<file path="config.mk">
export PLATFORM = ihp-sg13g2
export DESIGN_NAME = prog_mem_ctrl_flat
export DESIGN_NICKNAME = d
export VERILOG_FILES = /design/src/rtl/prog_mem_pkg.sv /design/src/rtl/prog_mem_ctrl_if.sv /design/src/rtl/prog_mem_arb.sv /design/src/rtl/prog_mem_ctrl.sv /design/src/flat_wrapper.sv
export SDC_FILE = /design/constraint.sdc
export NUM_CORES = 1
export LEC_CHECK = 0
export ABC_AREA = 1
export ABC_CLOCK_PERIOD_IN_PS = 1250
export BUFFER_PORTS_ARGS = -buffer_cell sg13g2_buf_4
export CAP_MARGIN = 30
export CORE_ASPECT_RATIO = 0.9
export CORE_MARGIN = 20
export CORE_UTILIZATION = 40
export DETAILED_ROUTE_END_ITERATION = 12
export PLACE_DENSITY_LB_ADDON = 0.08
export SLEW_MARGIN = 20
export SYNTH_ARGS = -nofsm -noshare
export SYNTH_HDL_FRONTEND = slang
export SYNTH_SLANG_ARGS = --single-unit
</file>
<file path="constraint.sdc">
create_clock -name clk -period 1.25 [get_ports clk]
set_clock_uncertainty 0.2 [all_clocks]
set_input_delay 0 -clock clk [delete_from_list [all_inputs] [get_ports clk]]
set_output_delay 0 -clock clk [all_outputs]
set_load 0.05 [all_outputs]
</file>
<file path="src/rtl/prog_mem_pkg.sv">
// Shared types and constants for the program-memory controller and its arbiter.
// The default sizes match the program memory macro.
package prog_mem_pkg;

  localparam int DATA_SIZE_DEF = 16;
  localparam int ADDR_SIZE_DEF = 4;
  localparam int RD_LATENCY    = 2;
  localparam int BURST_W       = 4;

  // Bit positions in the two-requester request/grant vectors
  localparam int REQ_FETCH = 0;
  localparam int REQ_LD    = 1;

  typedef enum logic [1:0] {
    RUN   = 2'd0,
    LOAD  = 2'd1,
    DRAIN = 2'd2
  } state_e;

endpackage

</file>
<file path="src/rtl/prog_mem_ctrl_if.sv">
// Bus bundle between the fetch unit, the program loader, the controller and the program memory.
// The slave view is the controller; the master view is its surroundings.
interface prog_mem_ctrl_if
  import prog_mem_pkg::*;
#(
  parameter int DATA_SIZE = DATA_SIZE_DEF,
  parameter int ADDR_SIZE = ADDR_SIZE_DEF
) ();

  logic                 fetch_req;
  logic [ADDR_SIZE-1:0] fetch_addr;
  logic                 fetch_gnt;
  logic                 fetch_rvalid;
  logic [DATA_SIZE-1:0] fetch_rdata;

  logic                 ld_session;
  logic                 ld_req;
  logic [ADDR_SIZE-1:0] ld_addr;
  logic [DATA_SIZE-1:0] ld_data;
  logic                 ld_gnt;
  logic                 ld_done;

  logic                 mem_w;
  logic [ADDR_SIZE-1:0] mem_addr;
  logic [DATA_SIZE-1:0] mem_wdata;
  logic [DATA_SIZE-1:0] mem_rdata;

  modport slave (
    input  fetch_req, fetch_addr, ld_session, ld_req, ld_addr, ld_data, mem_rdata,
    output fetch_gnt, fetch_rvalid, fetch_rdata, ld_gnt, ld_done, mem_w, mem_addr, mem_wdata
  );

  modport master (
    output fetch_req, fetch_addr, ld_session, ld_req, ld_addr, ld_data, mem_rdata,
    input  fetch_gnt, fetch_rvalid, fetch_rdata, ld_gnt, ld_done, mem_w, mem_addr, mem_wdata
  );

endinterface

</file>
<file path="src/rtl/prog_mem_arb.sv">
// Fixed-priority arbiter (loader first) with a burst counter that lets a pending
// fetch through after MAX_BURST consecutive loader grants.
module prog_mem_arb
  import prog_mem_pkg::*;
#(
  parameter int MAX_BURST = 4
) (
  input  logic       clk,
  input  logic       rstn,
  input  logic [1:0] req,
  input  logic [1:0] allow,
  input  logic       clr,
  output logic [1:0] gnt
);

  localparam logic [BURST_W-1:0] BURST_MAX = BURST_W'(MAX_BURST);

  logic [BURST_W-1:0] burst_q, burst_d;
  logic [1:0]         req_eff;

  // NOTE: every signal assigned here gets a default first so no path leaves it unassigned (no latch).
  always_comb begin
    req_eff = req & allow;
    gnt     = '0;
    if (req_eff[REQ_LD] && !(req_eff[REQ_FETCH] && burst_q == BURST_MAX)) begin
      gnt[REQ_LD] = 1'b1;
    end else if (req_eff[REQ_FETCH]) begin
      gnt[REQ_FETCH] = 1'b1;
    end

    burst_d = burst_q;
    if (clr || !req[REQ_FETCH] || gnt[REQ_FETCH]) begin
      burst_d = '0;
    end else if (gnt[REQ_LD] && burst_q != BURST_MAX) begin
      burst_d = burst_q + 1'b1;
    end
  end

  // NOTE: state updates use non-blocking assignments so all flops sample pre-edge values.
  always_ff @(posedge clk) begin
    if (!rstn) begin
      burst_q <= '0;
    end else begin
      burst_q <= burst_d;
    end
  end

endmodule

</file>
<file path="src/rtl/prog_mem_ctrl.sv">
// Program-memory sequencer: shares the single-port memory between fetch and loader,
// registers memory commands, tracks read latency and runs the load-session FSM.
module prog_mem_ctrl
  import prog_mem_pkg::*;
#(
  parameter int DATA_SIZE = DATA_SIZE_DEF,
  parameter int ADDR_SIZE = ADDR_SIZE_DEF,
  parameter int MAX_BURST = 4
) (
  input  logic            clk,
  input  logic            rstn,
  prog_mem_ctrl_if.slave  bus
);

  state_e                state_q, state_d;
  logic [RD_LATENCY-1:0] vld_q, vld_d;
  logic                  mem_w_q, mem_w_d;
  logic [ADDR_SIZE-1:0]  mem_addr_q, mem_addr_d;
  logic [DATA_SIZE-1:0]  mem_wdata_q, mem_wdata_d;
  logic                  ld_done_q, ld_done_d;

  logic [1:0] allow;
  logic [1:0] gnt;
  logic       arb_clr;

  prog_mem_arb #(.MAX_BURST(MAX_BURST)) u_arb (
    .clk   (clk),
    .rstn  (rstn),
    .req   ({bus.ld_req, bus.fetch_req}),
    .allow (allow),
    .clr   (arb_clr),
    .gnt   (gnt)
  );

  always_comb begin
    state_d   = state_q;
    allow     = '0;
    arb_clr   = 1'b0;
    ld_done_d = 1'b0;
    case (state_q)
      RUN: begin
        // A session request freezes all grants until in-flight reads have returned
        if (bus.ld_session) begin
          if (vld_q == '0) state_d = LOAD;
        end else begin
          allow = 2'b11;
        end
      end
      LOAD: begin
        if (bus.ld_session) begin
          allow[REQ_LD] = 1'b1;
        end else begin
          state_d   = DRAIN;
          ld_done_d = 1'b1;
        end
      end
      DRAIN: begin
        state_d = RUN;
        arb_clr = 1'b1;
      end
      default: state_d = RUN;
    endcase
    // Nothing is accepted while reset is held, even though state is still valid
    if (!rstn) allow = '0;
  end

  always_comb begin
    mem_w_d     = 1'b0;
    mem_addr_d  = mem_addr_q;
    mem_wdata_d = mem_wdata_q;
    if (gnt[REQ_FETCH]) begin
      mem_addr_d = bus.fetch_addr;
    end else if (gnt[REQ_LD]) begin
      mem_w_d     = 1'b1;
      mem_addr_d  = bus.ld_addr;
      mem_wdata_d = bus.ld_data;
    end
    vld_d = {vld_q[RD_LATENCY-2:0], gnt[REQ_FETCH]};
  end

  always_ff @(posedge clk) begin
    if (!rstn) begin
      state_q     <= RUN;
      vld_q       <= '0;
      mem_w_q     <= 1'b0;
      mem_addr_q  <= '0;
      mem_wdata_q <= '0;
      ld_done_q   <= 1'b0;
    end else begin
      state_q     <= state_d;
      vld_q       <= vld_d;
      mem_w_q     <= mem_w_d;
      mem_addr_q  <= mem_addr_d;
      mem_wdata_q <= mem_wdata_d;
      ld_done_q   <= ld_done_d;
    end
  end

  assign bus.fetch_gnt    = gnt[REQ_FETCH];
  assign bus.ld_gnt       = gnt[REQ_LD];
  assign bus.fetch_rvalid = vld_q[RD_LATENCY-1];
  assign bus.fetch_rdata  = vld_q[RD_LATENCY-1] ? bus.mem_rdata : '0;
  assign bus.ld_done      = ld_done_q;
  assign bus.mem_w        = mem_w_q;
  assign bus.mem_addr     = mem_addr_q;
  assign bus.mem_wdata    = mem_wdata_q;

endmodule

</file>
<file path="src/flat_wrapper.sv">
// flat-port wrapper written by rule: the top's interface ports become plain ports
module prog_mem_ctrl_flat import prog_mem_pkg::*;
#(
  parameter int DATA_SIZE = DATA_SIZE_DEF,
  parameter int ADDR_SIZE = ADDR_SIZE_DEF,
  parameter int MAX_BURST = 4
)
  (clk, rstn, bus_fetch_req, bus_fetch_addr, bus_ld_session, bus_ld_req, bus_ld_addr, bus_ld_data, bus_mem_rdata, bus_fetch_gnt, bus_fetch_rvalid, bus_fetch_rdata, bus_ld_gnt, bus_ld_done, bus_mem_w, bus_mem_addr, bus_mem_wdata);
  prog_mem_ctrl_if #(.DATA_SIZE(DATA_SIZE), .ADDR_SIZE(ADDR_SIZE)) bus_i ();
  input  logic clk;
  input  logic rstn;
  input wire logic [$bits(bus_i.fetch_req)-1:0] bus_fetch_req;
  input wire logic [$bits(bus_i.fetch_addr)-1:0] bus_fetch_addr;
  input wire logic [$bits(bus_i.ld_session)-1:0] bus_ld_session;
  input wire logic [$bits(bus_i.ld_req)-1:0] bus_ld_req;
  input wire logic [$bits(bus_i.ld_addr)-1:0] bus_ld_addr;
  input wire logic [$bits(bus_i.ld_data)-1:0] bus_ld_data;
  input wire logic [$bits(bus_i.mem_rdata)-1:0] bus_mem_rdata;
  output wire logic [$bits(bus_i.fetch_gnt)-1:0] bus_fetch_gnt;
  output wire logic [$bits(bus_i.fetch_rvalid)-1:0] bus_fetch_rvalid;
  output wire logic [$bits(bus_i.fetch_rdata)-1:0] bus_fetch_rdata;
  output wire logic [$bits(bus_i.ld_gnt)-1:0] bus_ld_gnt;
  output wire logic [$bits(bus_i.ld_done)-1:0] bus_ld_done;
  output wire logic [$bits(bus_i.mem_w)-1:0] bus_mem_w;
  output wire logic [$bits(bus_i.mem_addr)-1:0] bus_mem_addr;
  output wire logic [$bits(bus_i.mem_wdata)-1:0] bus_mem_wdata;
  assign bus_i.fetch_req = bus_fetch_req;
  assign bus_i.fetch_addr = bus_fetch_addr;
  assign bus_i.ld_session = bus_ld_session;
  assign bus_i.ld_req = bus_ld_req;
  assign bus_i.ld_addr = bus_ld_addr;
  assign bus_i.ld_data = bus_ld_data;
  assign bus_i.mem_rdata = bus_mem_rdata;
  assign bus_fetch_gnt = bus_i.fetch_gnt;
  assign bus_fetch_rvalid = bus_i.fetch_rvalid;
  assign bus_fetch_rdata = bus_i.fetch_rdata;
  assign bus_ld_gnt = bus_i.ld_gnt;
  assign bus_ld_done = bus_i.ld_done;
  assign bus_mem_w = bus_i.mem_w;
  assign bus_mem_addr = bus_i.mem_addr;
  assign bus_mem_wdata = bus_i.mem_wdata;
  prog_mem_ctrl #(.DATA_SIZE(DATA_SIZE), .ADDR_SIZE(ADDR_SIZE), .MAX_BURST(MAX_BURST)) u_core (.clk(clk), .rstn(rstn), .bus(bus_i));
endmodule
</file>
Word-level counts from Yosys, hierarchy flattened
Index checks and enable logic that the tools add are counted.
Widths: inputs -> output; s select.
{"block": "op_classes", "mux": 18, "addsub": 1, "n_reduce_logical": 15, "eq_ne": 7, "n_bitwise": 3}
{"op": "$mux 16", "count": 1}
{"op": "$mux 2", "count": 5}
{"op": "$mux 1", "count": 8}
{"op": "$mux 4", "count": 2}
{"op": "$add 4x1->4 const B", "count": 1}
{"op": "$eq 4x3->1 const B", "count": 1}
{"op": "$logic_not 2->1", "count": 2}
{"op": "$ne 2x2->1 const B", "count": 2}
{"op": "$ne 4x3->1 const B", "count": 1}
{"op": "$pmux 2 s2", "count": 1}
{"op": "$reduce_and 2->1", "count": 2}
{"op": "$reduce_or 2->1", "count": 2}
{"op": "$logic_and 1x1->1", "count": 3}
{"op": "$reduce_and 3->1", "count": 1}
{"op": "$and 2x2->2", "count": 1}
{"op": "$eq 2x1->1 const B", "count": 1}
{"op": "$eq 2x2->1 const B", "count": 1}
{"op": "$logic_not 1->1", "count": 2}
{"op": "$logic_or 1x1->1", "count": 2}
{"op": "$ne 2x1->1 const B", "count": 1}
{"op": "$not 1->1", "count": 2}
{"op": "$pmux 1 s2", "count": 1}
{"op": "$reduce_bool 2->1", "count": 1}
{"block": "word_totals", "register_bits": 30, "out_inout_bits": 41, "word_cells": 51, "inputBits": 45}

Depth between registers and ports, before layout
{"block": "depth", "word_depth": 10, "depth_mapped": 10, "depth_no_buf": 9}

By module
Synthesis repeated with hierarchy kept, for this count alone.
{"block": "hier_totals", "hier_cells": 197, "hier_area_um2": 2823.2}
{"mod": "prog_mem_ctrl", "n_inst": 1, "area_per_inst_um2": 2369.6, "seq_area_each_um2": 1273.7, "cells_each": 163}
{"mod": "prog_mem_arb", "n_inst": 1, "area_per_inst_um2": 453.6, "seq_area_each_um2": 196.0, "cells_each": 34}

Worst setup path after synthesis
No wires, ideal clock.
{"block": "synth_timing", "path_kind": "reg-to-reg", "from": "register u_core.state_q[1]", "to": "register u_core.mem_wdata_q[0], in the netlist u_core.bus.mem_wdata[0]", "setup_slack_ns": 0.026, "t_arrival_ns": 0.894, "required_ns": 0.920, "setup_time_ns": 0.130, "stages_incl_launch_ff": 10, "path_cell_list": "dfrbpq_1 -> nor2_2 -> nand2b_2 -> nor3_2 -> nand2_2 -> nand2_2 -> inv_4 -> buf_16 -> nor2_2 -> nor3_2"}
{"item": "from (decl)", "line_no": "prog_mem_ctrl.sv:15", "source": "state_e state_q, state_d;"}
{"item": "from (signal assigned)", "line_no": "prog_mem_ctrl.sv:90", "source": "state_q <= state_d;"}
{"item": "branches (longest 2 deep; another with $eq 2x1->1)"}
{"item": "$mux 2 *", "line_no": "prog_mem_ctrl.sv:64", "source": "if (!rstn) allow = '0;"}
{"item": "$and 2x2->2 *", "line_no": "prog_mem_arb.sv:23", "source": "req_eff = req & allow;"}
{"item": "$logic_and 1x1->1", "line_no": "prog_mem_arb.sv:25", "source": "if (req_eff[REQ_LD] && !(req_eff[REQ_FETCH] && burst_q == BURST_MAX)) begin"}
{"item": "$logic_not 1->1", "line_no": "prog_mem_arb.sv:25"}
{"item": "$logic_and 1x1->1 *", "line_no": "prog_mem_arb.sv:25"}
{"item": "$mux 1 *", "line_no": "prog_mem_arb.sv:25"}
{"item": "via bus_ld_gnt", "line_no": "flat_wrapper.sv:22", "source": "output wire logic [$bits(bus_i.ld_gnt)-1:0] bus_ld_gnt;"}
{"item": "$reduce_and 2->1 (no source line) *"}
{"item": "to (signal assigned)", "line_no": "prog_mem_ctrl.sv:94", "source": "mem_wdata_q <= mem_wdata_d;"}
{"item": "to (decl)", "line_no": "prog_mem_ctrl.sv:19", "source": "logic [DATA_SIZE-1:0] mem_wdata_q, mem_wdata_d;"}
Mark *: on every way through the listed nets, which the timed path passes.
A chain may end at the register's enable or synchronous reset.

Worst setup path after layout
{"block": "layout_timing", "from": "register u_core.state_q[0]", "to": "register u_core.mem_wdata_q[12], in the netlist u_core.bus.mem_wdata[12]"}
{"block": "layout_between", "elab_chain_len": 10}
{"item": "branches (longest 2 deep; another with $eq 2x1->1)"}
{"item": "$mux 2 *", "line_no": "prog_mem_ctrl.sv:64"}
{"item": "$and 2x2->2 *", "line_no": "prog_mem_arb.sv:23"}
{"item": "$logic_and 1x1->1", "line_no": "prog_mem_arb.sv:25"}
{"item": "$logic_not 1->1", "line_no": "prog_mem_arb.sv:25"}
{"item": "$logic_and 1x1->1", "line_no": "prog_mem_arb.sv:25"}
{"item": "$mux 1", "line_no": "prog_mem_arb.sv:25"}
{"item": "$not 1->1 (no source line)"}
{"item": "$reduce_and 2->1 (no source line) *"}
Mark *: on every way between the ends.

==> flow_summary.ini <==
[status]
status = finished with violations
violations = negative setup slack

[clocking]
clk_pin_slew_ns = 0.04
insertion_delay_ns = 0.22
numCtsBuffers = 9
h-tree-depth = 3
clkSinkCount = 30
cts.path.max_buffers = 2
cts_tree = done
cts-root-buf = buf_4

[floorplan]
core-area_um2 = 6820
die_area_um2 = 15900
initial_core_util = 0.434
die_y_um = 122
io_pins = 86
row_count = 20
n_tap_cell = 0
die_w_um = 131

[routing]
drc = 0
dr.pass1.iters = 4
wl_metal3_mm = 3.37
post_drt_wl_per_cell_um = 22.3
wl_metal4_um = 217
drt-metal2-wl_mm = 4.73
via_per_inst = 4.60
routed_wl_mm = 8.31
route.antenna.remaining_nets = 0
vias = 1714
drt_iter0_markers = 65

[power]
switching_share = 0.201
power_density_nw_per_um2 = 436
p_seq_frac = 0.593
switchingPower_w = 0.000466
p_leak_nw = 152
comb_power_share = 0.191
p_clk_frac = 0.216
vdd_drop_max_v = 0.00370
intPower_w = 0.00185
power_w = 0.00232

[timing]
worst_hold_slack_ns = 0.00155
drv_fanout = 0
final-hold-violation-count = 0
fin_crit_sh = 1.06
fin_crit_ns = 1.32
max_freq_ghz = 0.756
setup_ws_ns = -0.0732
setup_violations = 24
tightest_slew_ns = 0.252
rsz0062_at_grt = yes
relSlewSlack = 0.899
slew_violations = 0

[worst_setup_path]
startpoint_type = flop
crit_path_max_fanout = 6
cp-end-kind = flop
reg2reg_slack_ns = -0.07
critPathKind = flop to flop
crit_arrival_ns = 1.20
required_ns = 1.13

[global_route]
grt_pass1_vias = 1776
grt_max_degree = 9
antenna_found_initial = 0
track_usage = 0.0730
grt_overflow = 0
grt_pass1_wl_mm = 12.4

[placement]
dp_hpwl_mm = 6.01
gp_congestion = 0.655
placement.io_buffers = 85
dp_slack_ns = -0.0252
post_dp_cell_area_um2 = 4390

[yosys]
synth_ff_type = dfrbpq_1
netlist_area_um2 = 2960
synth.yosys.warnings = 1
seq_area_frac_synth = 0.497
synth-seq-cells = 30
yosys.area_share.simple = 0.326
synth_mux_area_frac = 0
yosys.cell_types.count = 24
synth_comb_area_leader = simple AND/OR/NAND/NOR gates
synthCells = 198
avgSynthCellArea_um2 = 14.9
synth_xor_area_frac = 0.00981
synth_compound_area_frac = 0.0368

[cells_and_area]
nets = 418
syn2layout_area_growth_pct = 79.6
drive_gt1_frac = 0.413
n_fill_cell = 273
antenna_cells = 0
stdcell_area_um2 = 5320

[flow_run]
maxCapViolations = 0

[min_path]
min_path_type = primary input to flop
-- cell usage in the layout, fill, tap and decap left out, drive strengths merged, types with 5 or more instances in the layout --
| master | n |
|---|---|
| a21oi | 7 |
| nor3 | 20 |
| dlygate4sd3 | 31 |
| nand3 | 7 |
| dfrbpq | 30 |
| nand2 | 33 |
| nor2 | 40 |
| buf | 120 |
| inv | 42 |
| tiehi | 30 |
| o21ai | 5 |
-- worst paths after layout --
path | start | end | cells after the start
hold / removal | rstn | u_core.vld_q[0] | 7
setup / recovery | u_core.state_q[0] | u_core.bus.mem_wdata[12] | 8
hold reg to reg | u_core.vld_q[0] | u_core.vld_q[1] | 2
setup reg to reg | u_core.state_q[0] | u_core.bus.mem_wdata[12] | 8
-- synth_stat cells, types with 2 or more instances --
cell type	number	area, µm²
a21oi_1	7	63.5
buf_1	3	21.8
buf_16	2	90.7
dfrbpq_1	30	1470
inv_1	38	207
nand2_1	30	218
nand2_2	3	32.7
nand3_1	7	63.5
nor2_1	30	218
nor2_2	10	109
nor3_1	10	90.7
nor3_2	10	163
nor4_1	2	21.8
o21ai_1	5	45.4
xnor2_1	2	29.0
-- flip-flops by register name, indices dropped and copies added, names as in the netlist --
register and flops:
u_core.bus.ld_done 1, u_core.bus.mem_addr 4, u_core.bus.mem_w 1, u_core.bus.mem_wdata 16, u_core.state_q 2, u_core.u_arb.burst_q 4, u_core.vld_q 2
-- cell families after synthesis --
group,after synthesis
AOI/OAI and AO/OA,12
other,1
DFF,30
buffers and inverters,47
xor gates and xnor gates,2
and+or+nand+nor,106
-- final cells by class --
type,instances,area [µm²],share of cell area
Clock inverter,2,10.9,0.00205
Tie cell,30,218,0.0410
Inverter,40,241,0.0454
Clock buffer,9,131,0.0246
Multi-Input combinational cell,120,1160,0.219
Sequential cell,30,1470,0.277
Timing Repair Buffer,142,2080,0.391
-- metrics by stage --
stage,TNS (ns),instances,util
2_1_floorplan,0,227,-
3_3_place_gp,0,320,0.643
3_5_place_dp,-0.0857,320,0.643
4_1_cts,-0.0285,369,0.760
5_1_grt,-3.01,373,0.779
6_report,-0.787,373,0.779
-- repair_timing --
action,in CTS,in global routing
gates cloned,0,0
setup endpoints to repair,19,29
gates resized for setup,18,23
hold buffers,30,1
pin swaps,5,10
setup buffers,9,5
endpoints found under the hold margin,29,5
-- worst max-delay path, stage by stage, from the launching register on --
cell and delay (ns):
dfrbpq_2 0.20, nor2_2 0.09, nand2b_2 0.08, nor3_2 0.15, nand2_2 0.08, nand2_2 0.08, buf_2 0.12, nor2_1 0.05
nor3_1 0.13
-- routing by layer --
metal	vias up	global-route usage	share of wire
Metal1	945	-	-
Metal2	730	0.199	0.57
Metal3	39	0.107	0.40
Metal4	0	0	0.026
Metal5	-	0	0
-- power by group through the flow --
stage          Combinational, W  Sequential, W  Clock (W)
2_1_floorplan          0.000124        0.00145          0
3_5_place_dp           0.000342        0.00139          0
6_report               0.000442        0.00137   0.000502
5_1_grt                0.000469        0.00138   0.000556
4_1_cts                0.000420        0.00137   0.000507
3_3_place_gp           0.000341        0.00139          0
No activity file was read; power rests on OpenSTA's default activity.
